--- src/rtl/uart_rx_fifo.sv ---
// rtl/uart_rx_fifo.sv - UART 8N1/8E1 receiver with a small receive FIFO and status word
//
// Ports:
//   CLK_100MHz  system clock, all state on the rising edge
//   reset_n     asynchronous active-low reset
//   UART_RX     serial line, idle high, LSB first, asynchronous to the clock
//   clear       pop strobe; one entry popped per cycle while high
//   out[15:0]   {empty, 5'b0, parity_err, framing_err, byte} of the FIFO head (16'h8000 when empty)
//   rx_ready    FIFO non-empty
//   overrun     sticky; set when a received byte is dropped on a full FIFO, cleared by clear
//
// Optional feature macro: UART_RX_PARITY_EN adds an even-parity bit (11-bit frame).

module uart_rx_fifo #(
    parameter int CLK_HZ = 100000000,
    parameter int BAUD   = 115200,
    parameter int DEPTH  = 4
) (
    input  logic        CLK_100MHz,
    input  logic        reset_n,
    input  logic        UART_RX,
    input  logic        clear,
    output logic [15:0] out,
    output logic        rx_ready,
    output logic        overrun
);

    localparam int BIT_CYC = CLK_HZ / BAUD;
    localparam int CNT_W   = $clog2(BIT_CYC);
    localparam int AW      = $clog2(DEPTH);
    localparam logic [CNT_W-1:0] CNT_HALF = CNT_W'(BIT_CYC / 2);
    localparam logic [CNT_W-1:0] CNT_LAST = CNT_W'(BIT_CYC - 1);
    localparam logic [AW:0]      CNT_FULL = (AW + 1)'(DEPTH);

    localparam logic [2:0] S_IDLE   = 3'd0;
    localparam logic [2:0] S_START  = 3'd1;
    localparam logic [2:0] S_DATA   = 3'd2;
`ifdef UART_RX_PARITY_EN
    localparam logic [2:0] S_PARITY = 3'd3;
`endif
    localparam logic [2:0] S_STOP   = 3'd4;
    localparam logic [2:0] S_WAIT   = 3'd5;

    logic [1:0]       sync_q, sync_d;
    logic             rxs;
    logic [2:0]       state_q, state_d;
    logic [CNT_W-1:0] cnt_q, cnt_d;
    logic [2:0]       bit_idx_q, bit_idx_d;
    logic [7:0]       shift_q, shift_d;
`ifdef UART_RX_PARITY_EN
    logic             par_q, par_d;
`endif
    logic             push;
    logic [9:0]       push_data;

    logic [9:0]  mem_q [DEPTH];
    logic [9:0]  mem_d [DEPTH];
    logic [AW-1:0] wr_q, wr_d, rd_q, rd_d;
    logic [AW:0]   count_q, count_d;
    logic          overrun_q, overrun_d;
    logic          empty, full, do_pop, do_push, drop;

    // Two-flop synchronizer; resets to idle-high so reset never looks like a start bit.
    assign sync_d = {sync_q[0], UART_RX};
    assign rxs    = sync_q[1];

    always_comb begin
        state_d   = state_q;
        cnt_d     = cnt_q + CNT_W'(1);
        bit_idx_d = bit_idx_q;
        shift_d   = shift_q;
`ifdef UART_RX_PARITY_EN
        par_d     = par_q;
`endif
        push      = 1'b0;
        push_data = '0;
        case (state_q)
            S_IDLE: begin
                cnt_d = '0;
                if (!rxs) state_d = S_START;
            end
            S_START: begin
                // Mid-start re-check rejects glitches shorter than half a bit.
                if (cnt_q == CNT_HALF) begin
                    cnt_d     = '0;
                    bit_idx_d = '0;
                    state_d   = rxs ? S_IDLE : S_DATA;
                end
            end
            S_DATA: begin
                if (cnt_q == CNT_LAST) begin
                    cnt_d     = '0;
                    shift_d   = {rxs, shift_q[7:1]};
                    bit_idx_d = bit_idx_q + 3'd1;
`ifdef UART_RX_PARITY_EN
                    if (bit_idx_q == 3'd7) state_d = S_PARITY;
`else
                    if (bit_idx_q == 3'd7) state_d = S_STOP;
`endif
                end
            end
`ifdef UART_RX_PARITY_EN
            S_PARITY: begin
                if (cnt_q == CNT_LAST) begin
                    cnt_d   = '0;
                    par_d   = rxs;
                    state_d = S_STOP;
                end
            end
`endif
            S_STOP: begin
                if (cnt_q == CNT_LAST) begin
                    cnt_d = '0;
                    push  = 1'b1;
`ifdef UART_RX_PARITY_EN
                    push_data = {(^shift_q) ^ par_q, ~rxs, shift_q};
`else
                    push_data = {1'b0, ~rxs, shift_q};
`endif
                    // Going straight to IDLE lets a back-to-back start bit be caught.
                    state_d = rxs ? S_IDLE : S_WAIT;
                end
            end
            S_WAIT: begin
                cnt_d = '0;
                if (rxs) state_d = S_IDLE;
            end
            default: begin
                cnt_d   = '0;
                state_d = S_IDLE;
            end
        endcase
    end

    assign empty   = (count_q == '0);
    assign full    = (count_q == CNT_FULL);
    assign do_pop  = clear && !empty;
    assign do_push = push && (!full || do_pop);
    assign drop    = push && full && !do_pop;

    always_comb begin
        mem_d   = mem_q;
        wr_d    = wr_q;
        rd_d    = rd_q;
        count_d = count_q;
        if (do_push) begin
            mem_d[wr_q] = push_data;
            wr_d        = wr_q + AW'(1);
        end
        if (do_pop) rd_d = rd_q + AW'(1);
        if (do_push && !do_pop) count_d = count_q + (AW + 1)'(1);
        else if (do_pop && !do_push) count_d = count_q - (AW + 1)'(1);
        // A drop in the same cycle as a clear keeps the flag set.
        if (drop) overrun_d = 1'b1;
        else if (clear) overrun_d = 1'b0;
        else overrun_d = overrun_q;
    end

    always_ff @(posedge CLK_100MHz or negedge reset_n) begin
        if (!reset_n) begin
            sync_q    <= 2'b11;
            state_q   <= S_IDLE;
            cnt_q     <= '0;
            bit_idx_q <= '0;
            shift_q   <= '0;
`ifdef UART_RX_PARITY_EN
            par_q     <= 1'b0;
`endif
            for (int i = 0; i < DEPTH; i++) mem_q[i] <= '0;
            wr_q      <= '0;
            rd_q      <= '0;
            count_q   <= '0;
            overrun_q <= 1'b0;
        end else begin
            sync_q    <= sync_d;
            state_q   <= state_d;
            cnt_q     <= cnt_d;
            bit_idx_q <= bit_idx_d;
            shift_q   <= shift_d;
`ifdef UART_RX_PARITY_EN
            par_q     <= par_d;
`endif
            mem_q     <= mem_d;
            wr_q      <= wr_d;
            rd_q      <= rd_d;
            count_q   <= count_d;
            overrun_q <= overrun_d;
        end
    end

    always_comb begin
        out = 16'h8000;
        if (!empty) out = {6'b0, mem_q[rd_q]};
    end

    assign rx_ready = !empty;
    assign overrun  = overrun_q;

endmodule
--- config.mk ---
export PLATFORM = asap7
export DESIGN_NAME = uart_rx_fifo
export DESIGN_NICKNAME = d
export VERILOG_FILES = /design/src/rtl/uart_rx_fifo.sv
export SDC_FILE = /design/constraint.sdc
export NUM_CORES = 1
export LEC_CHECK = 0
export ABC_CLOCK_PERIOD_IN_PS = 196
export BUFFER_PORTS_ARGS = -buffer_cell BUFx2_ASAP7_75t_R
export CORE_UTILIZATION = 45
export CORNER = BC
export CTS_CLUSTER_DIAMETER = 25
export DETAILED_ROUTE_END_ITERATION = 8
export MAX_ROUTING_LAYER = M5
export PLACE_DENSITY = 0.66
export SYNTH_ARGS = -nofsm -noshare
export SYNTH_HDL_FRONTEND = slang
export SYNTH_SLANG_ARGS = --single-unit
--- constraint.sdc ---
# times in ps, capacitances in fF
create_clock -name CLK_100MHz -period 196 [get_ports CLK_100MHz]
set_input_delay 9.8 -clock CLK_100MHz [delete_from_list [all_inputs] [get_ports CLK_100MHz]]
set_output_delay 9.8 -clock CLK_100MHz [all_outputs]
set_load 2 [all_outputs]
==> results of run 1 <==
## layer usage
layer	share of wire (%)	wire (microns)	track usage (%)	vias to the layer above
M1	-	-	-	1532
M2	38	432	18.9	2289
M3	53	596	17.1	163
M4	7.0	79	1.67	23
M5	1.9	21	2.34	0
M6	0	0	-	0
M7	0	0	-	-
## synth_stat cells, drive strengths merged (6+ instances only)
cell / instances / area share [%]
XNOR2: 6 / 1.7
AND3: 15 / 2.3
OA21: 46 / 8.3
OR5: 7 / 1.5
NAND2: 60 / 9.3
AOI21: 10 / 2.1
OR2: 17 / 2.6
NOR2: 18 / 2.8
INV: 37 / 2.9
OA211: 21 / 4.4
AND5: 7 / 1.5
AO21: 7 / 1.1
DFFASRHQN: 70 / 47
AND2: 14 / 2.2
BUF: 28 / 4.8
OR3: 9 / 1.4
## power by group through the flow
stage	clock network, mW	registers, mW	logic [mW]
2_1_floorplan	0	0.460	0.408
3_3_place_gp	0	0.449	0.547
3_5_place_dp	0	0.450	0.550
4_1_cts	0.388	0.442	0.645
5_1_grt	0.405	0.444	0.657
6_report	0.383	0.443	0.630
## metrics by stage
step	hold WS [ps]	power (mW)	cell area (sq um)
floorplan	-16.0	0.869	60.8
global placement	11.0	0.996	66.3
detailed placement	11.0	1.00	66.3
CTS	4.43	1.47	70.7
global route	3.26	1.51	71.5
finish	6.11	1.46	71.5
## kinds of logic after synthesis
| group | count (synthesis) | synth area share [%] |
|---|---|---|
| xor gates and xnor gates | 8 | 2.28 |
| DFF | 70 | 47.2 |
| AOI/OAI and AO/OA | 91 | 17.5 |
| buffers and inverters | 65 | 7.70 |
| and+or+nand+nor | 155 | 25.2 |
| other | 2 | 0.155 |
## sequential cells by signal (all words and copies together) (netlist names)
register and count:
cnt_q 10, mem_q 36, wr_q 2, count_q 3
overrun 1, state_q 3, rd_q 2, bit_idx_q 3
sync_q 2, shift_q 8
## cell type report
cell class	instances	share of cell area (%)
clock buffer	10	1.61
clock inverter	6	0.754
inverter	37	2.28
multi-input combinational	254	37.8
sequential	70	37.1
tap	82	3.34
tie	76	4.65
timing repair buffer	93	12.5
## repair_timing
item                                    CTS  global route
cloned                                    5             1
endpoints found under the hold margin    29             0
setup buffers                             7             3
pin swaps                                12            12
hold buffers                             12             0
gates resized for setup                  22            10
endpoints found under the setup margin   58            68
## worst min-delay path, stage by stage
cell   delay (ps)
BUFx2          10
BUFx2          12
BUFx2          11
BUFx2          17
BUFx2          18
## worst max path at each step
stage / start / end / slack (ps) / cells past startpoint
after global routing: cnt_q[0] / shift_q[7] / -19 / 7
after CTS: cnt_q[0] / mem_q[23] / -11 / 6
after global placement: cnt_q[0] / count_q[2] / -8 / 6
after floorplan: cnt_q[1] / mem_q[28] / -27 / 7
after detailed placement: cnt_q[0] / count_q[2] / -10 / 6
final: rd_q[1] / out[2] / -15 / 5
==> out/metrics.cfg, run 1 <==
[outcome]
status=finished with violations
violations=negative setup slack

[routing]
antenna_left=0
via_count=4007
wirelength_microns=1130
vias_per_cell=6.38
wl_per_cell_microns=1.80
firstDrtPassIters=4
drc=0
first_iter_violations=31

[placed_design]
numPlacedInstances=585
numPortBuffers=15
gp_congestion=0.556
dp_slack_ps=-9.72
place_hpwl_microns=735

[run]
drv_cap=0

[power]
power.internal_mw=0.923
p_seq_share_pct=30.4
ir_drop_mv=11.9
clkPwrFrac_pct=26.3
p_leak_nw=42.4
p_per_area_nw_per_um2=20400
swShare_pct=36.6
switching_power_mw=0.534
combPwrFrac_pct=43.3

[cells_and_area]
syn_to_final_growth_pct=27.1
register_area_sq_um=26.5
drive_gt1_share_pct=42.5
multiInputGateArea_sq_um=27.0
final_cell_count_no_fill=628
fin_nets=545
diodes=0
layout_common_cells=70 x DFFASRHQNx1, 70 x TIEHIx1, 56 x NAND2x1
n_fill_cell=664
post-route-util_pct=58.1

[worst_setup_path]
path_common_cell=BUFx3
ff2ff_path_depth=6
start_kind=register
crit_chain=BUFx3 > BUFx6f > OA211x2 > OA21x2 > BUFx3
r2r_slack_ps=-14
crit_family=flip-flops
crit_type=register to output pin
worst-path-buf-inv=3
crit_arrival_ps=201
cp.required_ps=186
cp_slowest_cell=DFFASRHQNx1
critPathMaxStageDelay_ps=52
cp-end-kind=output pin
crit_fanout=18
rr_startpoint=cnt_q[0]
worstReg2RegEnd=mem_q[23]

[cts]
clk_pin_slew_ps=19
cts_htree_levels=3
worstSkewPairLatency_ps=47
cts_tree=built
clk_path_buf_depth=2
clkSinkCount=70
root_buffer=BUFx4
cts_buffers=9

[synth]
async_reset_ff_share_pct=100
syn_inst=391
synth_area_sq_um=56.3
syn_area_per_cell_sq_um=0.144
ys_warn_count=1
synth_cell_types=30
ys.flop_type=DFFASRHQNx1
yosysSeqAreaShare_pct=47.2
ys_seq_elements=70

[timing]
fin_setup_tns_ps=-570
finalHoldViolations=0
rsz0062_at_grt=yes
fmax_mhz=4730
finalMaxSlewViolations=0
skew_ps=2.94
setup_ws_ps=-15.3
finalCritPeriodShare_pct=108
timing.final.crit_period_ps=211
slew_headroom_pct=73.8
setup_viol=59
tightestPinTransition_ps=83.7

[global_routing]
gr-total-overflow=0
grt_first_pass_wirelength_microns=1850
grt_max_degree=28
grt_pass1_vias=3766
grt_usage_pct=10.7

[floorplan]
die_x_microns=13.2
core_sq_um=123
row_count=41
die_h_microns=13.2
start_util_pct=45.7
die_area_sq_um=174
io_pins=22

[min_path]
hp-class=input port to asynchronous set/reset pin

Power figures use the tool's default switching activity.
==> inputs of run 2 (changes only) <==
--- a/config.mk
+++ b/config.mk
@@ -7,12 +7,14 @@
 export LEC_CHECK = 0
 export ABC_CLOCK_PERIOD_IN_PS = 196
 export BUFFER_PORTS_ARGS = -buffer_cell BUFx2_ASAP7_75t_R
+export CELL_PAD_IN_SITES_DETAIL_PLACEMENT = 1
+export CELL_PAD_IN_SITES_GLOBAL_PLACEMENT = 1
 export CORE_UTILIZATION = 45
 export CORNER = BC
-export CTS_CLUSTER_DIAMETER = 25
+export CTS_CLUSTER_DIAMETER = 5
 export DETAILED_ROUTE_END_ITERATION = 8
 export MAX_ROUTING_LAYER = M5
-export PLACE_DENSITY = 0.66
+export PLACE_DENSITY_LB_ADDON = 0.1
 export SYNTH_ARGS = -nofsm -noshare
 export SYNTH_HDL_FRONTEND = slang
 export SYNTH_SLANG_ARGS = --single-unit
==> out/metrics.cfg, run 2 (synthesis results as in run 1) <==
[outcome]
status=finished with violations
violations=negative setup slack

[timing]
fmax_mhz=4790
setup_ws_ps=-12.8
timing.final.crit_period_ps=209
holdWs_ps=8.80
finalCritPeriodShare_pct=107
slew_headroom_pct=72.0
skew_ps=3.09
finalMaxSlewViolations=0
setup_viol=58
finalHoldViolations=0
tightestPinTransition_ps=89.5
rsz0062_at_grt=yes

[worst_setup_path]
crit_fanout=16
start_kind=register
crit_type=register to register
worst-path-buf-inv=1
path_common_cell=OR5x1
cp-end-kind=register
crit_family=simple AND/OR/NAND/NOR gates
critPathMaxStageDelay_ps=43
cp.required_ps=229
r2r_slack_ps=-13
crit_chain=OR2x2 > OR5x1 > OR5x1 > BUFx6f > NAND2x1 > OA21x2
crit_arrival_ps=242
cp_slowest_cell=DFFASRHQNx1

[placed_design]
dp_slack_ps=-8.67
numPortBuffers=15
gp_congestion=0.547
numPlacedInstances=584
dpl_cell_area_sq_um=66.1
place_hpwl_microns=826

[power]
ir_drop_mv=13.5
finalPower_mw=1.58
p_per_area_nw_per_um2=21700
p_leak_nw=43.3

[global_routing]
grt_busiest_layer=M2
use_m3_pct=18.1
grt_max_degree=26
grtUsagem2_pct=20.6
grt_usage_pct=11.4
grt_pass1_vias=3846
grt_first_pass_wirelength_microns=1950
gr-usage-m4_pct=1.51
gr-total-overflow=0

[cells_and_area]
largest_reg_flops=36
max_flop_register=mem_q
drive_gt1_share_pct=42.6
syn_to_final_growth_pct=28.7
diodes=0
final_cell_count_no_fill=629
n_fill_cell=889
layout_common_cells=70 x DFFASRHQNx1, 70 x TIEHIx1, 59 x NAND2x1
fin_area_sq_um=72.4
largest_registers=mem_q: 36 flops, cnt_q: 10 flops, shift_q: 8 flops
fin_nets=546

[run]
drv_cap=0

[floorplan]
core_sq_um=123
die_h_microns=13.2
start_util_pct=45.7
io_pins=22
die_area_sq_um=174
die_x_microns=13.2
row_count=41

[routing]
firstDrtPassIters=4
first_iter_violations=129
m4_length_microns=63
wirelength_microns=1190
vias_per_cell=6.40
drc=0
wl_per_cell_microns=1.90
antenna_left=0
via_count=4025
drt-m2-wl_microns=488
m3_length_microns=621

[cts]
cts_tree=built
worstSkewPairLatency_ps=47
clk_pin_slew_ps=18
clkSinkCount=70
clk_path_buf_depth=2
cts_buffers=9
cts_htree_levels=3
root_buffer=BUFx4

[min_path]
hp-class=input port to register

-- run 2: cell count changes in the layout (fill, tap and decap cells not counted), sizes merged --
cell  before  now
INV       43   38
BUF      103  109
-- run 2: repair_timing --
| action | in CTS | in global routing |
|---|---|---|
| gates cloned | 4 | 0 |
| hold buffers | 12 | 0 |
| setup buffers | 8 | 5 |
| resized for setup | 34 | 5 |
| hold endpoints to repair | 31 | 0 |
| endpoints found under the setup margin | 62 | 68 |
| pin swaps | 6 | 7 |
-- run 2: worst min-delay path, stage by stage --
cell and delay (ps):
BUFx2 10, BUFx2 11, BUFx2 17, BUFx2 15, OAI22x1 5
-- run 2: path summary, 6_finish.rpt --
path | startpoint | to | cells after the start
worst max-delay path | cnt_q[0] | mem_q[4] | 6
worst min-delay path | clear | overrun | 5
worst max register to register | cnt_q[0] | mem_q[4] | 6
worst min register to register | sync_q[0] | sync_q[1] | 1
max in group asynchronous | reset_n | state_q[2] | 5
min in group asynchronous | reset_n | sync_q[0] | 5
-- run 2: metrics by stage --
step	utilization (%)	TNS, ps
floorplan	-	-650
global placement	53.7	-148
detailed placement	53.7	-253
CTS	58.1	-383
global route	58.8	-733
finish	58.8	-454
-- run 2: report_power, final --
group / total [mW] / switching, mW / internal, mW
combinational: 0.696 / 0.300 / 0.396
clock: 0.439 / 0.194 / 0.245
sequential: 0.440 / 0.0246 / 0.416
-- run 2: cell type report --
| cell class | count | area [sq um] | share of cell area (%) |
|---|---|---|---|
| timing repair buffer | 94 | 9.56 | 13.2 |
| tie | 76 | 3.32 | 4.59 |
| multi-input combinational | 254 | 27.0 | 37.2 |
| sequential | 70 | 26.5 | 36.6 |
| clock buffer | 15 | 1.92 | 2.66 |
| inverter | 37 | 1.63 | 2.25 |
| clock inverter | 1 | 0.102 | 0.141 |
| tap | 82 | 2.39 | 3.30 |
-- run 2: per-layer routing --
| metal | vias to the layer above | share of wire, % |
|---|---|---|
| M1 | 1534 | - |
| M2 | 2312 | 41 |
| M3 | 158 | 52 |
| M4 | 21 | 5.3 |
| M5 | 0 | 1.8 |
| M6 | 0 | 0 |
| M7 | - | 0 |
==> inputs of run 3 (changes only) <==
--- a/config.mk
+++ b/config.mk
@@ -5,6 +5,7 @@
 export SDC_FILE = /design/constraint.sdc
 export NUM_CORES = 1
 export LEC_CHECK = 0
+export ABC_AREA = 1
 export ABC_CLOCK_PERIOD_IN_PS = 196
 export BUFFER_PORTS_ARGS = -buffer_cell BUFx2_ASAP7_75t_R
 export CELL_PAD_IN_SITES_DETAIL_PLACEMENT = 1
@@ -18,3 +19,4 @@
 export SYNTH_ARGS = -nofsm -noshare
 export SYNTH_HDL_FRONTEND = slang
 export SYNTH_SLANG_ARGS = --single-unit
+export TNS_END_PERCENT = 50
==> out/metrics.cfg, run 3 <==
[outcome]
status=finished with violations
violations=negative setup slack

[routing]
via_count=3877
wirelength_microns=1180
antenna_left=0
first_iter_violations=46
vias_per_cell=6.20
drc=0
wl_per_cell_microns=1.89
firstDrtPassIters=3

[cells_and_area]
drive_gt1_share_pct=30.5
layout_common_cells=72 x AO21x1, 70 x DFFASRHQNx1, 70 x TIEHIx1
fin_nets=547
largest_reg_flops=36
multiInputGateArea_sq_um=27.0
largest_registers=mem_q: 36 flops, cnt_q: 10 flops, shift_q: 8 flops
final_common_cell=AO21x1
n_fill_cell=877
syn_to_final_growth_pct=28.1
register_area_sq_um=26.5
post-route-util_pct=59.6
diodes=0
max_flop_register=mem_q

[power]
ir_drop_mv=14.0
p_leak_nw=41.0
p_per_area_nw_per_um2=21800

[cts]
clkSinkCount=70
root_buffer=BUFx4
worstSkewPairLatency_ps=46
cts_tree=built
clk_path_buf_depth=2
cts_buffers=9
cts_htree_levels=3
clk_pin_slew_ps=17

[synth]
syn_inst=385
synth.top_cells.by_area=DFFASRHQNx1 48%, AO21x1 11%, NOR2x1 8.0%
ys_seq_elements=70
ys.flop_type=DFFASRHQNx1
yosysSeqAreaShare_pct=47.7
synth.most_common_cell=AO21x1
synth.top_cell.area_share_pct=47.7
synth_area_sq_um=55.7
ys_warn_count=1
synth-compound-area-share_pct=22.3
yosys.area_share.simple_pct=22.0
async_reset_ff_share_pct=100
synth_comb_area_leader=compound AO/OA/AOI/OAI gates
syn_area_per_cell_sq_um=0.145
synth_cell_types=29
synthTopCellsByCount=72 x AO21x1, 70 x DFFASRHQNx1, 51 x NOR2x1
yosys.area.top_type=DFFASRHQNx1
synthXorXnorAreaFrac_pct=2.02
synth_adder_area_share_pct=0

[floorplan]
row_count=40
die_h_microns=13.1
start_util_pct=46.6
io_pins=22
die_area_sq_um=172
core_sq_um=120
die_x_microns=13.1

[timing]
holdWs_ps=2.21
tightestPinTransition_ps=73.5
slew_headroom_pct=77.0
finalMaxSlewViolations=0
finalHoldViolations=0
finalCritPeriodShare_pct=101
timing.final.crit_period_ps=199
setup_viol=27
setup_ws_ps=-2.75
rsz0062_at_grt=yes
fmax_mhz=5030
skew_ps=3.09

[worst_setup_path]
crit_type=register to register
worstReg2RegEnd=mem_q[5]
cp-end-kind=register
crit_fanout=12
crit_arrival_ps=231
start_kind=register
ff2ff_path_depth=9
cp.required_ps=228
r2r_slack_ps=-3
rr_startpoint=cnt_q[7]

[global_routing]
grt_max_degree=43
grt_usage_pct=11.1
gr-total-overflow=0
grt_pass1_vias=3761
grt_first_pass_wirelength_microns=1900

[placed_design]
numPortBuffers=15
gp_congestion=0.546
dp_slack_ps=-2.81
place_hpwl_microns=799

[min_path]
hp-class=input port to asynchronous set/reset pin

[run]
drv_cap=0

[run 3: per-stage QoR]
step,total power [mW],instances,area (sq um),TNS (ps)
floorplan,0.896,459,59.0,-763
global placement,1.05,581,65.3,0
detailed placement,1.06,581,65.3,-30.1
CTS,1.53,620,69.5,-8.52
global route,1.61,625,71.3,-471
finish,1.55,625,71.3,-39.8
[run 3: layout make-up]
cell class	count	area share, %
Multi-Input combinational cell	256	37.8
Sequential cell	70	37.2
Timing Repair Buffer	91	12.2
Tie cell	76	4.66
Tap cell	80	3.27
Inverter	38	2.58
Clock buffer	12	2.02
Clock inverter	1	0.102
Timing Repair inverter	1	0.0818
[run 3: worst max-delay path by stage]
stage,from,slack (ps),endpoint
CTS,cnt_q[7],-1,mem_q[17]
global route,cnt_q[7],-11,mem_q[25]
floorplan,cnt_q[0],-27,mem_q[18]
detailed placement,state_q[1],-3,shift_q[0]
finish,cnt_q[7],-3,mem_q[5]
global placement,cnt_q[7],0.6,mem_q[35]
[run 3: what timing repair did]
| item | CTS | global route |
|---|---|---|
| cloned | 4 | 3 |
| pin swaps | 3 | 4 |
| hold buffers | 10 | 0 |
| hold endpoints to repair | 18 | 0 |
| setup buffers | 12 | 2 |
| gates resized for setup | 24 | 37 |
| setup endpoints to repair | 61 | 61 |
[run 3: layer usage]
layer  global-route usage [%]  wire, microns  vias to the layer above
M3                       18.9            661                      141
M6                          -              0                        0
M4                       1.42             61                       26
M5                       2.52             23                        0
M1                          -              -                     1489
M7                          -              0                        -
M2                       18.6            436                     2221
[run 3: kinds of logic (layout without fill, tap and decap cells)]
group                     Yosys count  count (layout)
AOI/OAI and AO/OA                 125             125
xor gates and xnor gates            7               7
buffers and inverters              57             143
DFF                                70              70
other                               2              76
and+or+nand+nor                   124             124
[run 3: critical path, stage by stage, from the launching register on]
cell,delay [ps]
DFFASRHQNx1,47
INVx2,12
NOR2x2,11
NAND3x2,16
NOR3x2,14
NAND2x2,23
NOR2x2,15
BUFx6f,20
NOR2x1,9
AO21x1,12
[run 3: report_power, final]
part / internal (mW) / leakage [nW] / switching [mW]
Sequential: 0.442 / 8.34 / 0.0161
Clock: 0.180 / 1.19 / 0.179
Combinational: 0.380 / 31.4 / 0.355
